[config.mk]
export PLATFORM = ihp-sg13g2
export DESIGN_NAME = fifo_word_packer
export DESIGN_NICKNAME = d
export VERILOG_FILES = /design/src/rtl/fifo_pack_pkg.sv /design/src/rtl/fifo_idle_timer.sv /design/src/rtl/fifo_word_packer.sv
export SDC_FILE = /design/constraint.sdc
export NUM_CORES = 1
export LEC_CHECK = 0
export BUFFER_PORTS_ARGS = -buffer_cell sg13g2_buf_4
export CAP_MARGIN = 20
export CORE_MARGIN = 20
export CORE_UTILIZATION = 45
export DETAILED_ROUTE_END_ITERATION = 10
export PLACE_DENSITY = 0.83
export SYNTH_ARGS = -nofsm -noshare
export SYNTH_HDL_FRONTEND = slang
export SYNTH_SLANG_ARGS = --single-unit
[constraint.sdc]
create_clock -name rd_clk -period 0.9 [get_ports rd_clk]
set_input_delay 0.135 -clock rd_clk [delete_from_list [all_inputs] [get_ports rd_clk]]
set_output_delay 0.135 -clock rd_clk [all_outputs]
set_load 0.005 [all_outputs]
[src/rtl/fifo_pack_pkg.sv]
// Shared types and width helpers for the FIFO read-side word packer.
package fifo_pack_pkg;

   typedef enum logic {
      FILL = 1'b0,
      OUT  = 1'b1
   } pack_state_t;

   function automatic int unsigned count_width(input int unsigned bytes_per_word);
      return $clog2(bytes_per_word) + 1;
   endfunction

   function automatic int unsigned word_width(input int unsigned data_width,
                                              input int unsigned bytes_per_word);
      return data_width * bytes_per_word;
   endfunction

   localparam int unsigned DEF_DATA_WIDTH     = 8;
   localparam int unsigned DEF_BYTES_PER_WORD = 4;
   localparam int unsigned DEF_COUNT_WIDTH    = count_width(DEF_BYTES_PER_WORD);
   localparam int unsigned DEF_WORD_WIDTH     = word_width(DEF_DATA_WIDTH, DEF_BYTES_PER_WORD);

endpackage

[src/rtl/fifo_idle_timer.sv]
// Saturating idle counter with terminal-count flag; LIMIT of 0 disables it.
module fifo_idle_timer #(
   parameter int unsigned LIMIT = 16
) (
   input  logic clk,
   input  logic rst,
   input  logic clr,
   input  logic en,
   output logic done
);

   generate
      if (LIMIT == 0) begin : g_off
         logic unused_inputs;
         assign unused_inputs = ^{clk, rst, clr, en};
         assign done = 1'b0;
      end else begin : g_on
         localparam int unsigned W = $clog2(LIMIT + 1);
         localparam logic [W-1:0] TERM = W'(LIMIT);

         logic [W-1:0] cnt;

         always_ff @(posedge clk) begin
            if (rst || clr) begin
               cnt <= '0;
            end else if (en && (cnt != TERM)) begin
               cnt <= cnt + 1'b1;
            end
         end

         assign done = (cnt == TERM);
      end
   endgenerate

endmodule

[src/rtl/fifo_word_packer.sv]
// Pops bytes from a FIFO read port and packs them little-endian into words
// presented on a valid/ready output, with flush and idle-timeout emission.
module fifo_word_packer
   import fifo_pack_pkg::*;
#(
   parameter int unsigned DATA_WIDTH     = 8,
   parameter int unsigned BYTES_PER_WORD = 4,
   parameter int unsigned FLUSH_TIMEOUT  = 16
) (
   input  logic                                   rd_clk,
   input  logic                                   rst,
   input  logic                                   fifo_empty,
   output logic                                   fifo_rd_en,
   input  logic [DATA_WIDTH-1:0]                  fifo_data,
   input  logic                                   flush,
   output logic [DATA_WIDTH*BYTES_PER_WORD-1:0]   word_out,
   output logic [$clog2(BYTES_PER_WORD):0]        word_bytes,
   output logic                                   word_valid,
   input  logic                                   word_ready
);

   localparam int unsigned CW = count_width(BYTES_PER_WORD);
   localparam int unsigned WW = word_width(DATA_WIDTH, BYTES_PER_WORD);
   localparam logic [CW-1:0] FULL = CW'(BYTES_PER_WORD);

   pack_state_t     state_q, state_d;
   logic [CW-1:0]   count;
   logic [CW-1:0]   cnt_nxt;
   logic [WW-1:0]   lanes;
   logic            pending;
   logic            flush_hold;
   logic            flush_req;
   logic            idle_done;
   logic            timeout_go;
   logic            go_out;
   logic            handshake;

   assign cnt_nxt    = count + CW'(pending);
   assign flush_req  = flush || flush_hold;
   assign timeout_go = idle_done && (count != '0) && !pending;
   assign handshake  = (state_q == OUT) && word_ready;

   // Pops stop once a flush is held or the timeout fires, so no byte can
   // land after the decision to emit has been made.
   always_comb begin
      fifo_rd_en = 1'b0;
      word_valid = 1'b0;
      if (state_q == FILL) begin
         fifo_rd_en = !rst && !fifo_empty && ((count + CW'(pending)) < FULL)
                      && !flush_hold && !timeout_go;
      end else begin
         word_valid = 1'b1;
      end
   end

   always_comb begin
      go_out  = 1'b0;
      state_d = state_q;
      case (state_q)
         FILL: begin
            go_out = (cnt_nxt == FULL)
                     || (flush_req && !fifo_rd_en && (cnt_nxt != '0))
                     || timeout_go;
            if (go_out) state_d = OUT;
         end
         OUT: begin
            if (word_ready) state_d = FILL;
         end
         default: state_d = FILL;
      endcase
   end

   always_ff @(posedge rd_clk) begin
      if (rst) begin
         state_q <= FILL;
      end else begin
         state_q <= state_d;
      end
   end

   always_ff @(posedge rd_clk) begin
      if (rst) begin
         pending    <= 1'b0;
         flush_hold <= 1'b0;
         count      <= '0;
         lanes      <= '0;
      end else begin
         pending    <= fifo_rd_en;
         // A flush that coincides with a pop in flight waits for that byte.
         flush_hold <= (state_q == FILL) && !go_out && flush_req && fifo_rd_en;
         if (pending) begin
            count <= cnt_nxt;
            for (int unsigned i = 0; i < BYTES_PER_WORD; i++) begin
               if (count == CW'(i)) lanes[i*DATA_WIDTH +: DATA_WIDTH] <= fifo_data;
            end
         end
         if (handshake) begin
            count <= '0;
            lanes <= '0;
         end
      end
   end

   fifo_idle_timer #(
      .LIMIT(FLUSH_TIMEOUT)
   ) u_idle_timer (
      .clk (rd_clk),
      .rst (rst),
      .clr (pending || go_out),
      .en  ((state_q == FILL) && (count != '0) && !pending),
      .done(idle_done)
   );

   assign word_out   = lanes;
   assign word_bytes = count;

endmodule

[ihp-sg13g2_excerpts/config.mk]
# From ihp-sg13g2/config.mk (excerpt)
# The design's config.mk overrides what is set with ?=.
export DONT_USE_CELLS += \
sg13g2_lgcp_1 \
sg13g2_sighold \
sg13g2_slgcp_1 \
sg13g2_dfrbp_2
export MIN_ROUTING_LAYER    ?= Metal2
export MAX_ROUTING_LAYER    ?= Metal5
[ihp-sg13g2_excerpts/tech.lef]
# From ihp-sg13g2/lef/sg13g2_tech.lef (excerpt)
LAYER Metal1
  TYPE ROUTING ;
  DIRECTION HORIZONTAL ;
  PITCH 0.42 ;
  WIDTH 0.16 ;
END Metal1
LAYER Metal2
  TYPE ROUTING ;
  DIRECTION VERTICAL ;
  PITCH 0.48 ;
  WIDTH 0.20 ;
END Metal2
LAYER Metal3
  TYPE ROUTING ;
  DIRECTION HORIZONTAL ;
  PITCH 0.42 ;
  WIDTH 0.20 ;
END Metal3
LAYER Metal4
  TYPE ROUTING ;
  DIRECTION VERTICAL ;
  PITCH 0.48 ;
  WIDTH 0.20 ;
END Metal4
LAYER Metal5
  TYPE ROUTING ;
  DIRECTION HORIZONTAL ;
  PITCH 0.42 ;
  WIDTH 0.20 ;
END Metal5
# From ihp-sg13g2/lef/sg13g2_stdcell.lef (excerpt)
SITE CoreSite
  CLASS CORE ;
  SIZE 0.48 BY 3.78 ;
END CoreSite
[ihp-sg13g2_excerpts/setRC.tcl]
# From ihp-sg13g2/setRC.tcl (excerpt)
# kohm/um and pF/um, for estimates until the routed wires are extracted.
set_layer_rc -layer Metal2 -resistance 2.53519E-03 -capacitance 1.69121E-04
set_layer_rc -layer Metal3 -resistance 1.54329E-03 -capacitance 1.82832E-04
set_layer_rc -layer Metal4 -resistance 6.31424E-04 -capacitance 1.66454E-04
set_layer_rc -layer Metal5 -resistance 6.84051E-04 -capacitance 8.57431E-05
set_wire_rc -signal -resistance 2.07259E-03 -capacitance 1.73072E-04
set_wire_rc -clock -resistance 2.48603E-03 -capacitance 1.44812E-04
[ihp-sg13g2_excerpts/cells.lib]
/* Parts of the Liberty data used for synthesis and timing (excerpt, values as in the source).
   Cells: for some kinds of gate, the type with the most total area after synthesis of run 1. It
   also covers part of the worst setup path after layout of run 1. Delay tables are given for some
   arcs of that path. Everything else is left out. */
/* ihp-sg13g2/lib/sg13g2_stdcell_typ_1p20V_25C.lib */
library (sg13g2_stdcell_typ_1p20V_25C) {
  delay_model : table_lookup;
  capacitive_load_unit (1,pf);
  leakage_power_unit : "1pW";
  time_unit : "1ns";
  voltage_unit : "1V";
  nom_temperature : 25;
  nom_voltage : 1.2;
  operating_conditions (sg13g2_stdcell_typ_1p20V_25C) {
    process : 1;
    temperature : 25;
    voltage : 1.2;
  }
  lu_table_template (TIMING_DELAY_7x7ds1) {
    variable_1 : input_net_transition;
    variable_2 : total_output_net_capacitance;
  }
  cell (sg13g2_a21oi_1) {
    area : 9.072;
    cell_leakage_power : 114.477;
    pin (Y) {
      direction : "output";
      function : "!((A1*A2)+B1)";
      max_capacitance : 0.3;
    }
    pin (A1) {
      direction : "input";
      capacitance : 0.00301392;
      rise_capacitance : 0.00298592;
      fall_capacitance : 0.00304192;
    }
    pin (A2) {
      direction : "input";
      capacitance : 0.00304949;
      rise_capacitance : 0.00309582;
      fall_capacitance : 0.00300316;
    }
    pin (B1) {
      direction : "input";
      capacitance : 0.00287829;
      rise_capacitance : 0.0029488;
      fall_capacitance : 0.00280779;
    }
  }
  cell (sg13g2_buf_1) {
    area : 7.2576;
    pin (X) {
      direction : "output";
      function : "A";
      max_capacitance : 0.3;
      timing () {
        related_pin : "A";
        timing_sense : positive_unate;
        timing_type : combinational;
        cell_fall (TIMING_DELAY_7x7ds1) {
          index_1 ("0.0186, 0.0966, 0.174, 0.3294, 0.6408, 1.263, 2.5074");
          index_2 ("0.001, 0.0234, 0.039, 0.0648, 0.108, 0.18, 0.3");
          values ( \
            "0.0526983, 0.107891, 0.142774, 0.200168, 0.296146, 0.455843, 0.722237", \
            "0.0854813, 0.142136, 0.177085, 0.234525, 0.330515, 0.491617, 0.756459", \
            "0.105421, 0.163464, 0.198522, 0.256115, 0.352066, 0.511884, 0.778005", \
            "0.132725, 0.194589, 0.229552, 0.287209, 0.383192, 0.54323, 0.809102", \
            "0.16867, 0.237272, 0.27227, 0.32979, 0.425438, 0.585066, 0.851331", \
            "0.212305, 0.292907, 0.329177, 0.387075, 0.482603, 0.641712, 0.908017", \
            "0.262584, 0.362418, 0.402889, 0.463657, 0.559591, 0.719389, 0.985341" \
          );
        }
      }
    }
    pin (A) {
      direction : "input";
      capacitance : 0.00226339;
      rise_capacitance : 0.00229273;
      fall_capacitance : 0.00223405;
    }
  }
  cell (sg13g2_dfrbpq_1) {
    area : 48.9888;
    cell_leakage_power : 510.516;
    pin (Q) {
      direction : "output";
      function : "IQ";
      max_capacitance : 0.3;
    }
    pin (CLK) {
      direction : "input";
      capacitance : 0.00276968;
      rise_capacitance : 0.00296935;
      fall_capacitance : 0.00253673;
    }
    pin (D) {
      direction : "input";
      capacitance : 0.00141962;
      rise_capacitance : 0.00140953;
      fall_capacitance : 0.00142972;
    }
    pin (RESET_B) {
      direction : "input";
      capacitance : 0.00508666;
      rise_capacitance : 0.00509659;
      fall_capacitance : 0.00507838;
    }
    ff (IQ,IQN) {
      clear : "RESET_B'";
      clocked_on : "CLK";
      next_state : "D";
    }
  }
  cell (sg13g2_mux2_1) {
    area : 18.144;
    cell_leakage_power : 246.339;
    pin (X) {
      direction : "output";
      function : "(!S*A0)+(S*A1)";
      max_capacitance : 0.3;
    }
    pin (A0) {
      direction : "input";
      capacitance : 0.00278055;
      rise_capacitance : 0.00282301;
      fall_capacitance : 0.00273808;
    }
    pin (A1) {
      direction : "input";
      capacitance : 0.00288461;
      rise_capacitance : 0.0029269;
      fall_capacitance : 0.00284232;
    }
    pin (S) {
      direction : "input";
      capacitance : 0.00505031;
      rise_capacitance : 0.00509659;
      fall_capacitance : 0.00500403;
    }
  }
  cell (sg13g2_nand2_1) {
    area : 7.2576;
    cell_leakage_power : 81.2456;
    pin (Y) {
      direction : "output";
      function : "!(A*B)";
      max_capacitance : 0.3;
    }
    pin (A) {
      direction : "input";
      capacitance : 0.00288593;
      rise_capacitance : 0.00292764;
      fall_capacitance : 0.00284422;
    }
    pin (B) {
      direction : "input";
      capacitance : 0.00297812;
      rise_capacitance : 0.00309603;
      fall_capacitance : 0.0028602;
    }
  }
  cell (sg13g2_nor2b_2) {
    area : 12.7008;
    pin (Y) {
      direction : "output";
      function : "!(A+!B_N)";
      max_capacitance : 0.6;
      timing () {
        related_pin : "B_N";
        timing_sense : positive_unate;
        timing_type : combinational;
        cell_fall (TIMING_DELAY_7x7ds1) {
          index_1 ("0.0186, 0.0966, 0.174, 0.3294, 0.6408, 1.263, 2.5074");
          index_2 ("0.001, 0.0468, 0.078, 0.1296, 0.216, 0.36, 0.6");
          values ( \
            "0.0700496, 0.129777, 0.165906, 0.225027, 0.323606, 0.48757, 0.760409", \
            "0.10684, 0.167617, 0.203814, 0.262942, 0.361491, 0.525297, 0.798196", \
            "0.131482, 0.193655, 0.229943, 0.288948, 0.387458, 0.551188, 0.823979", \
            "0.167015, 0.232196, 0.268586, 0.327501, 0.425947, 0.58955, 0.86224", \
            "0.215332, 0.287361, 0.323522, 0.382323, 0.480558, 0.643812, 0.916196", \
            "0.274089, 0.357559, 0.395418, 0.454866, 0.552959, 0.715062, 0.986886", \
            "0.34411, 0.448151, 0.490401, 0.55192, 0.649445, 0.813403, 1.08365" \
          );
        }
      }
    }
    pin (A) {
      direction : "input";
      capacitance : 0.00567165;
      rise_capacitance : 0.00582798;
      fall_capacitance : 0.00551533;
    }
    pin (B_N) {
      direction : "input";
      capacitance : 0.00268047;
      rise_capacitance : 0.00272502;
      fall_capacitance : 0.00263592;
    }
  }
}
## Use of the excerpt's cells after synthesis of run 1

Instances and area:

| cell type | number | area of all instances (um^2) |
|---|---|---|
| dfrbpq_1 | 43 | 2106.5 |
| mux2_1 | 16 | 290.3 |
| nand2_1 | 40 | 290.3 |
| a21oi_1 | 26 | 235.9 |
| buf_1 | 4 | 29.0 |
| nor2b_2 | 2 | 25.4 |
| other types (23) | 72 | 767.5 |
| all cells | 203 | 3744.9 |

## Cell delays on the worst setup path of the routed design of run 1

With extracted wires. A load is pins plus wire; the timer also models wire resistance, so a delay can differ from the table's value at that load.

| launch | value |
|---|---|
| path type | flip-flop to output port |
| launch clock arrival | 0.2316 ns |

Arcs:

| cell type | pins | edges | wire delay to the input (ns) | input transition (ns) | load capacitance (pF) | cell delay (ns) |
|---|---|---|---|---|---|---|
| dfrbpq_2 | CLK -> Q | rise -> fall | 0.0000 | 0.0490 | 0.0103 | 0.1940 |
| nor2b_2 | B_N -> Y | fall -> fall | 0.0001 | 0.0295 | 0.0062 | 0.0820 |
| buf_1 | A -> X | fall -> fall | 0.0001 | 0.0275 | 0.0043 | 0.0646 |
| a21o_1 | A1 -> X | fall -> fall | 0.0001 | 0.0234 | 0.0063 | 0.1090 |
| a21o_1 | A2 -> X | fall -> fall | 0.0001 | 0.0360 | 0.0117 | 0.1383 |
| a21oi_2 | A1 -> Y | fall -> rise | 0.0001 | 0.0519 | 0.0087 | 0.0765 |
| buf_4 | A -> X | rise -> rise | 0.0001 | 0.0674 | 0.0091 | 0.1036 |

| at the end point | value |
|---|---|
| arrival | 1.0004 ns |
| required time | 0.7650 ns |
| setup slack | -0.2354 ns |

==> results.txt, run 1 <==
After synthesis the netlist holds a flip-flop and latch count of 43. The flow inserted 0 tap cells. The setup slack after placement was -0.143 ns.

After synthesis, the cell types taking the most area are dfrbpq_1, mux2_1, nand2_1. The number of nets in the final layout is 365. 0 antenna diodes ended up in the layout.

The checks that failed: setup timing. The via count normalized by instance count works out to 5.25. Detailed routing inserted a total of 1,873 vias. The deepest clock path buffer count came out at 2. The clock slew seen by the registers of the worst setup and hold paths was 0.05 ns. The die covers 0.0172 mm2. The wire-length estimate of the detail-placed layout is 6170 um. The share of synthesized area in the top cell type comes to 56.3%. Among all flip-flop cells after synthesis, the most frequent one is dfrbpq_1. The clock net in this run drives a total of 43 sinks. Entering global routing, the biggest net connects 9 pins.

The area added between synthesis and finish came out at 47.9%. The number of clock buffers added by TritonCTS is 9. CTS built an H-tree with a depth of 3. The congestion estimate from routability-driven global placement came to 0.489. The mean post-synth cell area came out at 18.4 um2. Routed length per instance: 22.7 um. The number of pins with negative max-slew slack in the final report was 0. The worst setup path is of the flop to output port kind. The kind of launch point of the worst setup path is a flop.

Setup violations remaining at the end of the flow were counted as 39. The flow ran to the end, but the final reports show violations. For the Metal4 wire length, the log shows 191 um.

After synthesis the cells add up to 0.00374 mm2. Of all nets on the critical path, the largest fanout is 2. After layout, the worst path uses 126% of the clock period. After synthesis, the netlist uses 29 different library cells. Leading area contributor after synthesis: dfrbpq_1.

For the via count of the first global-routing pass, the log shows 2,013. Setup repair after global routing could not meet its margin everywhere. In this run, post-CTS hold repair placed 0 buffers.

The effective utilization at floorplan came out at 47.5%. The reported max-cap violation count was 0; the clock network latency to the later pin of the worst-skew pair was 0.23 ns. The run gives 0 as the number of antenna violations at the first check in global routing. The first TritonRoute pass finished after 4 iterations.

TritonCTS built the clock tree. Leaving out fill and tap cells, the most frequent cells in the layout are buf_4, tiehi, buf_1. The analysis attributes to cell leakage a power of 191 nW. Derived from the worst setup path, the maximum achievable clock frequency is 881 MHz. The die extent in x is 131 um. STA classifies the critical path endpoint as an output port. In the detailed route, the total length drawn on Metal3 is 3400 um.

With fillers left out, the area of the finished cells amounts to 0.00554 mm2. The tools report the fill cell total of the finished layout as 367. At the worst endpoint, the required time is 0.76 ns. For this design the ratio of total power to cell area is 719 mW/mm2. The data arrival time at the worst-slack endpoint is 1.00 ns. The sequential fraction of the synthesis area is 56.3%, and the die height is 131 um.

The number of synthesis warnings was 1; the headroom to the max-slew limit was 93.9%. For the final critical-path setup slack, the log shows -0.235 ns. The fraction of final layout cells sized beyond drive strength 1 is 33.9%, and the total routing usage reported by global routing is 6.62%. For the wire length on Metal2, the log shows 4510 um.

The first global-routing pass estimated 12,800 um of wire. 50 I/O pins were placed. The placed standard-cell area is 0.00507 mm2, and the number of rows created at floorplan is 23. Number of hold violations in the final report: 0. Leaving out fill and tap cells, the most frequent cell in the layout is buf_4.

Clock skew on the completed layout was measured at 0.00446 ns. The number of max-fanout violations in the final report was 0; the minimum clock period was 1.14 ns. The run gives 203 as the cell count after synthesis. The tree is rooted in a buf_4. Once detail routing completed, the nets flagged for antenna violations numbered 0. The run gives 0.00789 mm2 as the core area. The path class of the tightest hold or removal check is primary input to flop. Wires add up to 8100 um. Summed over all layers, the global routing overflow is 0.

For this block, the initial DRC count from the detailed router was 84. For the pin with the worst max-slew slack, the measured transition is 0.152 ns. During placement, the flow inserted port buffers numbering 49. The largest voltage drop on the vdd net is 0.00533 V.

The detailed-route DRC error count was 0.
-- cell type report --
cell class              count  area (um2)  share of cell area [%]
flip-flops and latches     43        2120                    38.3
multi-input cells         147        1630                    29.4
repair buffers            106        1290                    23.4
tie cells                  43         312                    5.64
clock buffers              11         145                    2.62
clock inverters             5        27.2                   0.491
inverters                   2        10.9                   0.197
-- cell usage after synthesis (3+ instances only) --
cell type	instances
nor2_1	8
and2_1	20
a21oi_1	26
buf_8	3
nor3_1	5
dfrbpq_1	43
buf_2	3
buf_1	4
nand3b_1	3
mux2_1	16
nand2_1	40
nor4_1	6
a21o_1	3
-- final timing paths --
kind,startpoint,to,slack [ns],depth (start not counted)
worst max-delay path,u_idle_timer.g_on.cnt[4],fifo_rd_en,-0.24,6
worst max register to register,u_idle_timer.g_on.cnt[1],state_q,-0.20,7
worst min-delay path,flush,flush_hold,0.06,2
worst min register to register,word_out[30],word_out[30],0.30,2
-- layer usage --
metal	up-vias	global-route usage [%]	share of wire, %
Metal3	32	10.1	42
Metal2	850	17.3	56
Metal4	0	0	2.4
Metal5	-	0	0
Metal1	991	-	-
-- worst max-delay path, cell delays in order (launching register included) --
cell      delay [ns]
dfrbpq_2        0.19
nor2b_2         0.08
buf_1           0.06
a21o_1          0.11
a21o_1          0.14
a21oi_2         0.08
buf_4           0.10
-- through the flow --
stage	std cells	hold slack, ns	setup TNS [ns]	power (W)	util, %
2_1_floorplan	245	0.222	-0.259	0.00289	-
3_3_place_gp	332	0.287	-2.59	0.00307	64.3
3_5_place_dp	332	0.290	-3.08	0.00307	64.3
4_1_cts	356	0.0560	-2.49	0.00397	68.6
5_1_grt	357	0.0436	-7.59	0.00412	70.2
6_report	357	0.0591	-4.86	0.00398	70.2
-- where the power goes --
| part | internal, W | total, W | switching, W |
|---|---|---|---|
| Combinational | 0.000228 | 0.000441 | 0.000213 |
| Clock | 0.000409 | 0.000860 | 0.000451 |
| Sequential | 0.00265 | 0.00268 | 0.0000299 |
| Total | 0.00329 | 0.00398 | 0.000694 |
-- cell families (layout without fill, tap and decap cells) --
kind of cell / Yosys count / in the layout / synth area share (%)
muxes: 16 / 16 / 7.75
xor gates and xnor gates: 4 / 4 / 1.55
AOI/OAI and AO/OA: 34 / 34 / 8.87
other: 1 / 43 / 0.194
DFF: 43 / 43 / 56.3
and+or+nand+nor: 93 / 93 / 21.7
buffers and inverters: 12 / 124 / 3.68
-- timing repair --
item	in CTS	in global routing
gates resized for setup	20	25
pin swaps	4	4
setup buffers	10	6
endpoints found under the hold margin	0	0
endpoints found under the setup margin	41	42
-- registers in the layout (all words and copies together), names as in the netlist --
register,cells
flush_hold,1
pending,1
state_q,1
u_idle_timer.g_on.cnt,5
word_bytes,3
word_out,32
No activity file was read; power rests on OpenSTA's default activity.
==> inputs of run 2 (changes only) <==
- CELL_PAD_IN_SITES_DETAIL_PLACEMENT: unset -> 1
- CELL_PAD_IN_SITES_GLOBAL_PLACEMENT: unset -> 1
- CORE_UTILIZATION: 45 -> 39
- PLACE_DENSITY: 0.83 -> 0.88
==> run 2 against run 1 <==
  * The flow still finishes with violations (setup timing)
  * Critical path depth unchanged
  * Clock power rose by 5.6%
  * Fmax down 3.5%
  * Worst setup slack got worse by 0.042 ns
  * Count of clock-buffer cells in the layout stayed put
  * Sequential power barely moved
  * Sequential share of layout area shrank 0.69 points
  * Utilization fell by 8.9 points
  * Register-to-register slack got worse by 0.04 ns
  * Flip-flop and latch count did not move
  * Worst hold slack better by 0.0016 ns
  * Final cell count increased by 1.4%
==> results.txt, run 2 (synthesis gave the netlist of run 1 again) <==
The run gives 0 (unchanged) as the reported max-cap violation count. The number of antenna violations at the first check in global routing was 0 (unchanged). The tools report the overall die area as 0.0190 mm2 (was 0.0172 mm2). The number of flip-flops in the largest register is 32 (unchanged), and the clock net sink count is 43 (unchanged). The number of buffers added to fix hold violations after cts came out at 0 (unchanged).

The fmax came out at 850 MHz (was 881 MHz). The total leakage power was 220 nW (was 191 nW). The setup clock skew after layout was 0.0105 ns (was 0.00446 ns).

The category of the critical setup timing path was flop to output port (unchanged). Leading cell types in the layout, fill and taps excluded: buf_4, buf_1, tiehi (was buf_4, tiehi, buf_1). The count of buffers from port buffering works out to 49 (unchanged). Setup slack after placement: -0.161 ns (was -0.143 ns). The net switching power is 0.000770 W (was 0.000694 W).

The proportion of total power due to net switching is 19.0% (was 17.4%), and the final period utilization is 131% (was 126%). The tools report the kind of launch point of the worst setup path as a flop (unchanged). The placed standard-cell area was 0.00507 mm2 (about the same). Violations in the final reports: setup timing (unchanged). The logs give 10,500 um (was 8100 um) for the detailed-route wire length and 0 (unchanged) for the antenna violation net count after detailed routing. The run finished, with violations left. The length in cells of the worst reg-to-reg path was 6 (was 7).

The routed length per instance is 29.1 um (was 22.7 um). The iteration-0 DRC count of the detailed router is 134 (was 84), and the number of well-tap cells placed is 0 (unchanged). The deepest clock path buffer count is 2 (unchanged). The minimum clock period was 1.18 ns (was 1.14 ns); the headroom to the max-slew limit was 92.9% (was 93.9%).

For the number of max-fanout violations in the final report, the log shows 0 (unchanged). The total number of vias is 1,984 (was 1,873). The tools report the clock root buffer master as buf_4 (unchanged).

The run gives 11.3% (was 11.1%) as the combinational share of power. The clock share of power was 22.4% (was 21.6%); the clock slew seen by the registers of the worst setup and hold paths was 0.05 ns (about the same). The total overflow reported by the global router came out at 0 (unchanged). The area added between synthesis and finish is 50.7% (was 47.9%), and the clock network latency to the later pin of the worst-skew pair is 0.23 ns (about the same). The data arrival time at the worst-slack endpoint came out at 1.04 ns (was 1.00 ns).

The detailed-route DRC error count came out at 0 (unchanged). The fraction of final layout cells sized beyond drive strength 1 is 37.3% (was 33.9%), and the power density relative to cell area is 716 mW/mm2 (was 719 mW/mm2). Antenna diode count: 0 (unchanged). The run gives 40.7% (was 47.5%) as the effective utilization at floorplan. The tools report the total routing usage reported by global routing as 7.60% (was 6.62%). The I/O pin total was 50 (unchanged); the number of rows created at floorplan was 25 (was 23).

Setup repair after global routing could not meet its margin everywhere. The die height is 138 um (was 131 um). The tools report the endpoint required time on the critical path as 0.76 ns (about the same). TritonCTS built the clock tree. The logs give 0.0607 ns (was 0.0591 ns) for the hold slack and 4 (unchanged) for the first-pass iteration count of the detailed router. Most common cell after layout, fill and taps aside: buf_4 (unchanged). Post-route core utilization: 61.3% (was 70.2%).

The tools report the post-layout instance area as 0.00564 mm2 (was 0.00554 mm2). The logs give 9 (unchanged) for the number of buffers created by CTS and 3 (unchanged) for the number of levels the H-tree was split into. For the number of nets in the final layout, the log shows 370 (was 365). The die extent in x was 138 um (was 131 um); the final critical-path setup slack was -0.277 ns (was -0.235 ns). The core area is 0.00921 mm2 (was 0.00789 mm2). The tools report the final RePlAce weighted congestion as 0.527 (was 0.489). The worst reg2reg path startpoint is u_idle_timer.g_on.cnt[3] (was u_idle_timer.g_on.cnt[1]). Class of the worst hold path: primary input to flop (unchanged). The critical register-to-register path endpoint is u_idle_timer.g_on.cnt[0] (was state_q). The number of pins with negative max-slew slack in the final report was 0 (unchanged); the flop-to-flop setup slack was -0.24 ns (was -0.20 ns). Capturing element of the worst setup path: fifo_rd_en (unchanged).

The maximum number of pins on one net before global-route repair is 9 (unchanged), and the number of hold violations in the final report is 0 (unchanged). The total negative slack is -6.95 ns (was -4.86 ns), and the half-perimeter wire length after detailed placement is 6840 um (was 6170 um). The maximum net fanout on the critical path is 2 (unchanged).

The transition time of the tightest slew-check pin was 0.179 ns (was 0.152 ns); the global-route wire length before repair was 15,800 um (was 12,800 um). Type of element capturing the critical path: an output port (unchanged). The startpoint of the worst setup timing path is u_idle_timer.g_on.cnt[3] (was u_idle_timer.g_on.cnt[4]).

The via count of the first global-routing pass is 2,148 (was 2,013), and the sequential share of power is 66.2% (was 67.3%). The final setup violation count was 42 (was 39); the via count normalized by instance count was 5.48 (was 5.25). The largest voltage drop on the vdd net is 0.0111 V (was 0.00533 V), and the internal cell power is 0.00327 W (was 0.00329 W).
run 2: changes by cell type in the layout (fill, tap and decap cells not counted), sizes merged:
cell / change
buf: +5
run 2: how the worst min path moves through the flow:
stage                      from           to  slack [ns]  cells past startpoint
floorplan                 flush   flush_hold        0.22                      1
global placement    word_out[1]  word_out[1]        0.29                      2
detailed placement  word_out[4]  word_out[4]        0.30                      2
CTS                       flush   flush_hold        0.05                      2
global route              flush   flush_hold        0.04                      2
finish                    flush   flush_hold        0.06                      2
run 2: timing repair:
item	CTS	global route
resized for setup	43	16
gates cloned	0	0
endpoints found under the setup margin	43	43
setup buffers	9	8
pin swaps	32	13
run 2: metal layers:
layer | vias up | global-route usage [%] | wire, um
Metal1 | 1003 | - | -
Metal2 | 942 | 21.4 | 6190
Metal3 | 39 | 10.4 | 4090
Metal4 | 0 | 0 | 257
Metal5 | - | 0 | 0
run 2: final cells by class:
type / instances / area, um2
flip-flops and latches: 43 / 2120
fillers: 605 / 3560
multi-input cells: 147 / 1690
clock inverters: 5 / 27.2
clock buffers: 11 / 145
tie cells: 43 / 312
inverters: 2 / 10.9
repair buffers: 111 / 1340
run 2: metrics by stage:
step                instances  total power [W]
floorplan                 245          0.00289
global placement          330          0.00307
detailed placement        330          0.00308
CTS                       355          0.00399
global route              362          0.00419
finish                    362          0.00404
run 2: power by group through the flow:
stage	clock (W)	combinational, W	sequential, W
5_1_grt	0.00101	0.000503	0.00268
6_report	0.000908	0.000459	0.00268
2_1_floorplan	0	0.000183	0.00271
4_1_cts	0.000895	0.000415	0.00268
3_3_place_gp	0	0.000359	0.00271
3_5_place_dp	0	0.000371	0.00271
run 2: worst max-delay path: stages (launching register included):
cell,delay (ns)
dfrbpq_2,0.20
nor3_2,0.11
buf_2,0.10
a21o_1,0.11
a21o_1,0.13
a21oi_2,0.07
buf_4,0.08
==> inputs of run 3 (changes only) <==
--- a/config.mk
+++ b/config.mk
@@ -6,4 +6,5 @@
 export NUM_CORES = 1
 export LEC_CHECK = 0
+export ABC_AREA = 1
 export BUFFER_PORTS_ARGS = -buffer_cell sg13g2_buf_4
 export CAP_MARGIN = 20
@@ -11,5 +12,5 @@
 export CELL_PAD_IN_SITES_GLOBAL_PLACEMENT = 1
 export CORE_MARGIN = 20
-export CORE_UTILIZATION = 39
+export CORE_UTILIZATION = 38
 export DETAILED_ROUTE_END_ITERATION = 10
 export PLACE_DENSITY = 0.88
==> constraint.sdc (replaced) <==
create_clock -name rd_clk -period 0.9 [get_ports rd_clk]
set_input_delay 0.225 -clock rd_clk [delete_from_list [all_inputs] [get_ports rd_clk]]
set_output_delay 0.225 -clock rd_clk [all_outputs]
set_load 0.005 [all_outputs]
==> run 3 against run 2 <==
  * Final cell count grew 5.5%
  * First-iteration DRC count is 2.2% higher
  * Global-route usage shrank 1.4 points
  * Flip-flop and latch count did not move
  * Clock power down 2.9%
  * Critical path type unchanged
  * Non-clock buffer count unchanged
  * Worst setup slack worse by 0.040 ns
  * Count of clock-buffer cells in the layout stayed put
  * Critical endpoint unchanged
  * The flow still finishes with violations (setup timing)
==> results.txt, run 3 <==
The logs give 0.519 (was 0.527) for the final RePlAce weighted congestion and 4 (unchanged) for the first-pass iteration count of the detailed router. The deepest clock path buffer count is 2 (unchanged), and the number of synthesis warnings is 1 (unchanged). The flow ran to the end, but the final reports show violations. For the reported max-cap violation count, the log shows 0 (unchanged). Total routing usage reported by global routing: 6.20% (was 7.60%). The run gives 137 (was 134) as the iteration-0 DRC count of the detailed router. The mean post-synth cell area is 16.1 um2 (was 18.4 um2). Cell type with the highest occurrence count on the critical path: nand3_1 (was a21o_1). The half-perimeter wire length after detailed placement is 6510 um (was 6840 um), and the antenna violation net count after detailed routing is 0 (unchanged). Data arrival time at the worst-slack endpoint: 0.99 ns (was 1.04 ns). The tools report the detailed-route wire length as 9890 um (was 10,500 um). Commonest cells post-synth: dfrbpq_1, inv_1, a21oi_1, o21ai_1, nand2_1 (was dfrbpq_1, nand2_1, a21oi_1, and2_1, mux2_1). For the antenna diode count, the log shows 0 (unchanged). TritonCTS built the clock tree. Die height: 137 um (was 138 um). Leading cell types by total area after synthesis: dfrbpq_1, a21oi_1, o21ai_1 (was dfrbpq_1, mux2_1, nand2_1).

The detailed-route DRC error count came out at 0 (unchanged). The slowest library cell on the worst path was dfrbpq_2 (unchanged). The run gives 0.00938 ns (was 0.0105 ns) as the setup clock skew after layout. The run gives 92.1% (was 92.9%) as the headroom to the max-slew limit. The type of element capturing the critical path was an output port (unchanged). The run gives 50 (unchanged) as the I/O pin total.

The synthesized cell area came out at 0.00356 mm2 (was 0.00374 mm2). For the final setup violation count, the log shows 39 (was 42). The total leakage power is 197 nW (was 220 nW), and the number of flip-flops in the largest register is 32 (unchanged). The longest individual stage delay on the worst path was 0.23 ns (was 0.20 ns); the number of levels the H-tree was split into was 3 (unchanged). The sequential fraction of the synthesis area is 59.2% (was 56.3%). Setup repair after global routing could not meet its margin everywhere. The maximum net fanout on the critical path works out to 5 (was 2).

The total overflow reported by the global router is 0 (unchanged), and the fill cell total of the finished layout is 600 (was 605). The number of hold violations in the final report is 0 (unchanged). The tools report the number of max-fanout violations in the final report as 0 (unchanged). For the fmax, the log shows 822 MHz (was 850 MHz). Leading cell types in the layout, fill and taps excluded: buf_4, inv_1, tiehi (was buf_4, buf_1, tiehi).

Ordered cell list for the critical path: nand3_1 > nand2_2 > nand3_1 > nor2_2 > buf_4 (was nor3_2 > buf_2 > a21o_1 > a21o_1 > a21oi_2 > buf_4). The run gives 0 (unchanged) as the number of pins with negative max-slew slack in the final report. The clock share of power is 21.6% (was 22.4%). The combinational share of power is 12.0% (was 11.3%).

The number of buffers added to fix hold violations after cts is 0 (unchanged), and the final critical-path setup slack is -0.317 ns (was -0.277 ns). The count of placed standard cells including taps is 345 (was 330), and the final period utilization is 135% (was 131%). The flip-flop and latch count after synthesis is 43 (unchanged).

The category of the critical setup timing path was flop to output port (unchanged). The logs give 24 (was 25) for the number of rows created at floorplan and 9 (unchanged) for the maximum number of pins on one net before global-route repair. The area added between synthesis and finish works out to 54.9% (was 50.7%). The total number of vias is 1,964 (was 1,984), and the clock slew seen by the registers of the worst setup and hold paths is 0.05 ns (about the same). The leading area contributor after synthesis was dfrbpq_1 (unchanged). The run gives 0.142 ns (was 0.0607 ns) as the hold slack.

The number of cells traversed by the worst hold path came out at 2 (unchanged). The clock root buffer master is buf_4 (unchanged). The tools report the number of library cell types mapped by synthesis as 20 (was 29). The minimum clock period is 1.22 ns (was 1.18 ns). The class of the worst hold path was primary input to flop (unchanged). The die extent in x was 137 um (was 138 um).

The clock net sink count is 43 (unchanged). The run gives 221 (was 203) as the cell count after synthesis. The effective utilization at floorplan was 40.6% (was 40.7%).

Endpoint required time on the critical path: 0.67 ns (was 0.76 ns). The kind of launch point of the worst setup path was a flop (unchanged). The tools report the overall die area as 0.0187 mm2 (was 0.0190 mm2). The dominant cell by count in the synthesized netlist was dfrbpq_1 (unchanged). The most common flop cell mapped by yosys was dfrbpq_1 (unchanged).

For the number of buffers created by CTS, the log shows 9 (unchanged). Violations in the final reports: setup timing (unchanged). The length in cells of the worst reg-to-reg path works out to 12 (was 6).

The proportion of total power due to net switching is 18.6% (was 19.0%), and the post-route non-filler standard cell count is 382 (was 362). Fraction of final layout cells sized beyond drive strength 1: 29.8% (was 37.3%). The core area was 0.00875 mm2 (was 0.00921 mm2). The power density relative to cell area is 741 mW/mm2 (was 716 mW/mm2), and the via count normalized by instance count is 5.14 (was 5.48). The tools report the number of well-tap cells placed as 0 (unchanged).

The routed length per instance was 25.9 um (was 29.1 um); the via count of the first global-routing pass was 1,855 (was 2,148). The sequential share of power came out at 66.4% (was 66.2%). The clock network latency to the later pin of the worst-skew pair was 0.24 ns (was 0.23 ns).

The count of buffers from port buffering was 49 (unchanged). The transition time of the tightest slew-check pin was 0.199 ns (was 0.179 ns). The area share of the leading cell type in the synthesized netlist is 59.2% (was 56.3%), and the number of nets in the final layout is 390 (was 370). The most common cell after layout, fill and taps aside is buf_4 (unchanged). The number of antenna violations at the first check in global routing is 0 (unchanged). The global-route wire length before repair was 12,400 um (was 15,800 um). Net switching power: 0.000761 W (was 0.000770 W). The logs give 0.00865 V (was 0.0111 V) for the largest voltage drop on the vdd net and 0.00332 W (was 0.00327 W) for the internal cell power.
-- run 3: per-layer routing --
layer	GRT usage (%)	routed length, um	vias to the layer above
Metal5	0	0	-
Metal3	8.80	3780	37
Metal1	-	-	1013
Metal2	16.8	5850	912
Metal4	0.179	250	2
-- run 3: final timing paths --
path                               startpoint                        to  slack [ns]
worst max-delay path            word_bytes[0]                fifo_rd_en       -0.32
worst min-delay path                    flush                flush_hold        0.14
worst max register to register  word_bytes[0]  u_idle_timer.g_on.cnt[0]       -0.29
worst min register to register   word_out[23]              word_out[23]        0.30
-- run 3: area by class of cell --
cell class                 count  area, um2  share of cell area [%]
clock inverter                 5       27.2                   0.494
inverter                      44        247                    4.48
multi-input combinational    125       1200                    21.7
timing repair buffer         111       1470                    26.6
tie                           43        312                    5.67
sequential                    43       2110                    38.4
clock buffer                  11        145                    2.64
-- run 3: stage by stage --
stage / total power (W) / instance area, um2 / TNS [ns] / util, % / worst slack (ns)
2_1_floorplan: 0.00291 / 3870 / -0.0833 / - / -0.0167
3_3_place_gp: 0.00313 / 4920 / -0.649 / 56.3 / -0.109
3_5_place_dp: 0.00315 / 4920 / -1.20 / 56.3 / -0.173
4_1_cts: 0.00402 / 5200 / -1.12 / 59.4 / -0.249
5_1_grt: 0.00421 / 5510 / -5.64 / 62.9 / -0.421
6_report: 0.00408 / 5510 / -3.23 / 62.9 / -0.317
-- run 3: power by group through the flow --
stage               logic [W]  clock network [W]  registers (W)
finish               0.000491           0.000882        0.00271
global route         0.000532           0.000967        0.00271
global placement     0.000396                  0        0.00274
detailed placement   0.000412                  0        0.00274
floorplan            0.000172                  0        0.00274
CTS                  0.000426           0.000886        0.00271
-- run 3: cells by family (layout without fill, tap and decap cells) --
logic type	Yosys count	after routing	synth area share [%]
buf+inv	52	171	8.67
simple gates	49	49	11.6
compound gates	70	70	17.9
xor+xnor	6	6	2.45
flops	43	43	59.2
other cells	1	43	0.204
-- run 3: worst max-delay path: cells and delay by family, from the launching register on --
kind,cells,cell delay [ns]
and+or+nand+nor,4,0.43
buffers and inverters,1,0.10
DFF,1,0.23
-- run 3: what timing repair did --
item	4_1_cts	5_1_grt
setup buffers	6	18
pin swaps	7	13
endpoints found under the setup margin	22	39
cloned	0	0
gates resized for setup	14	32
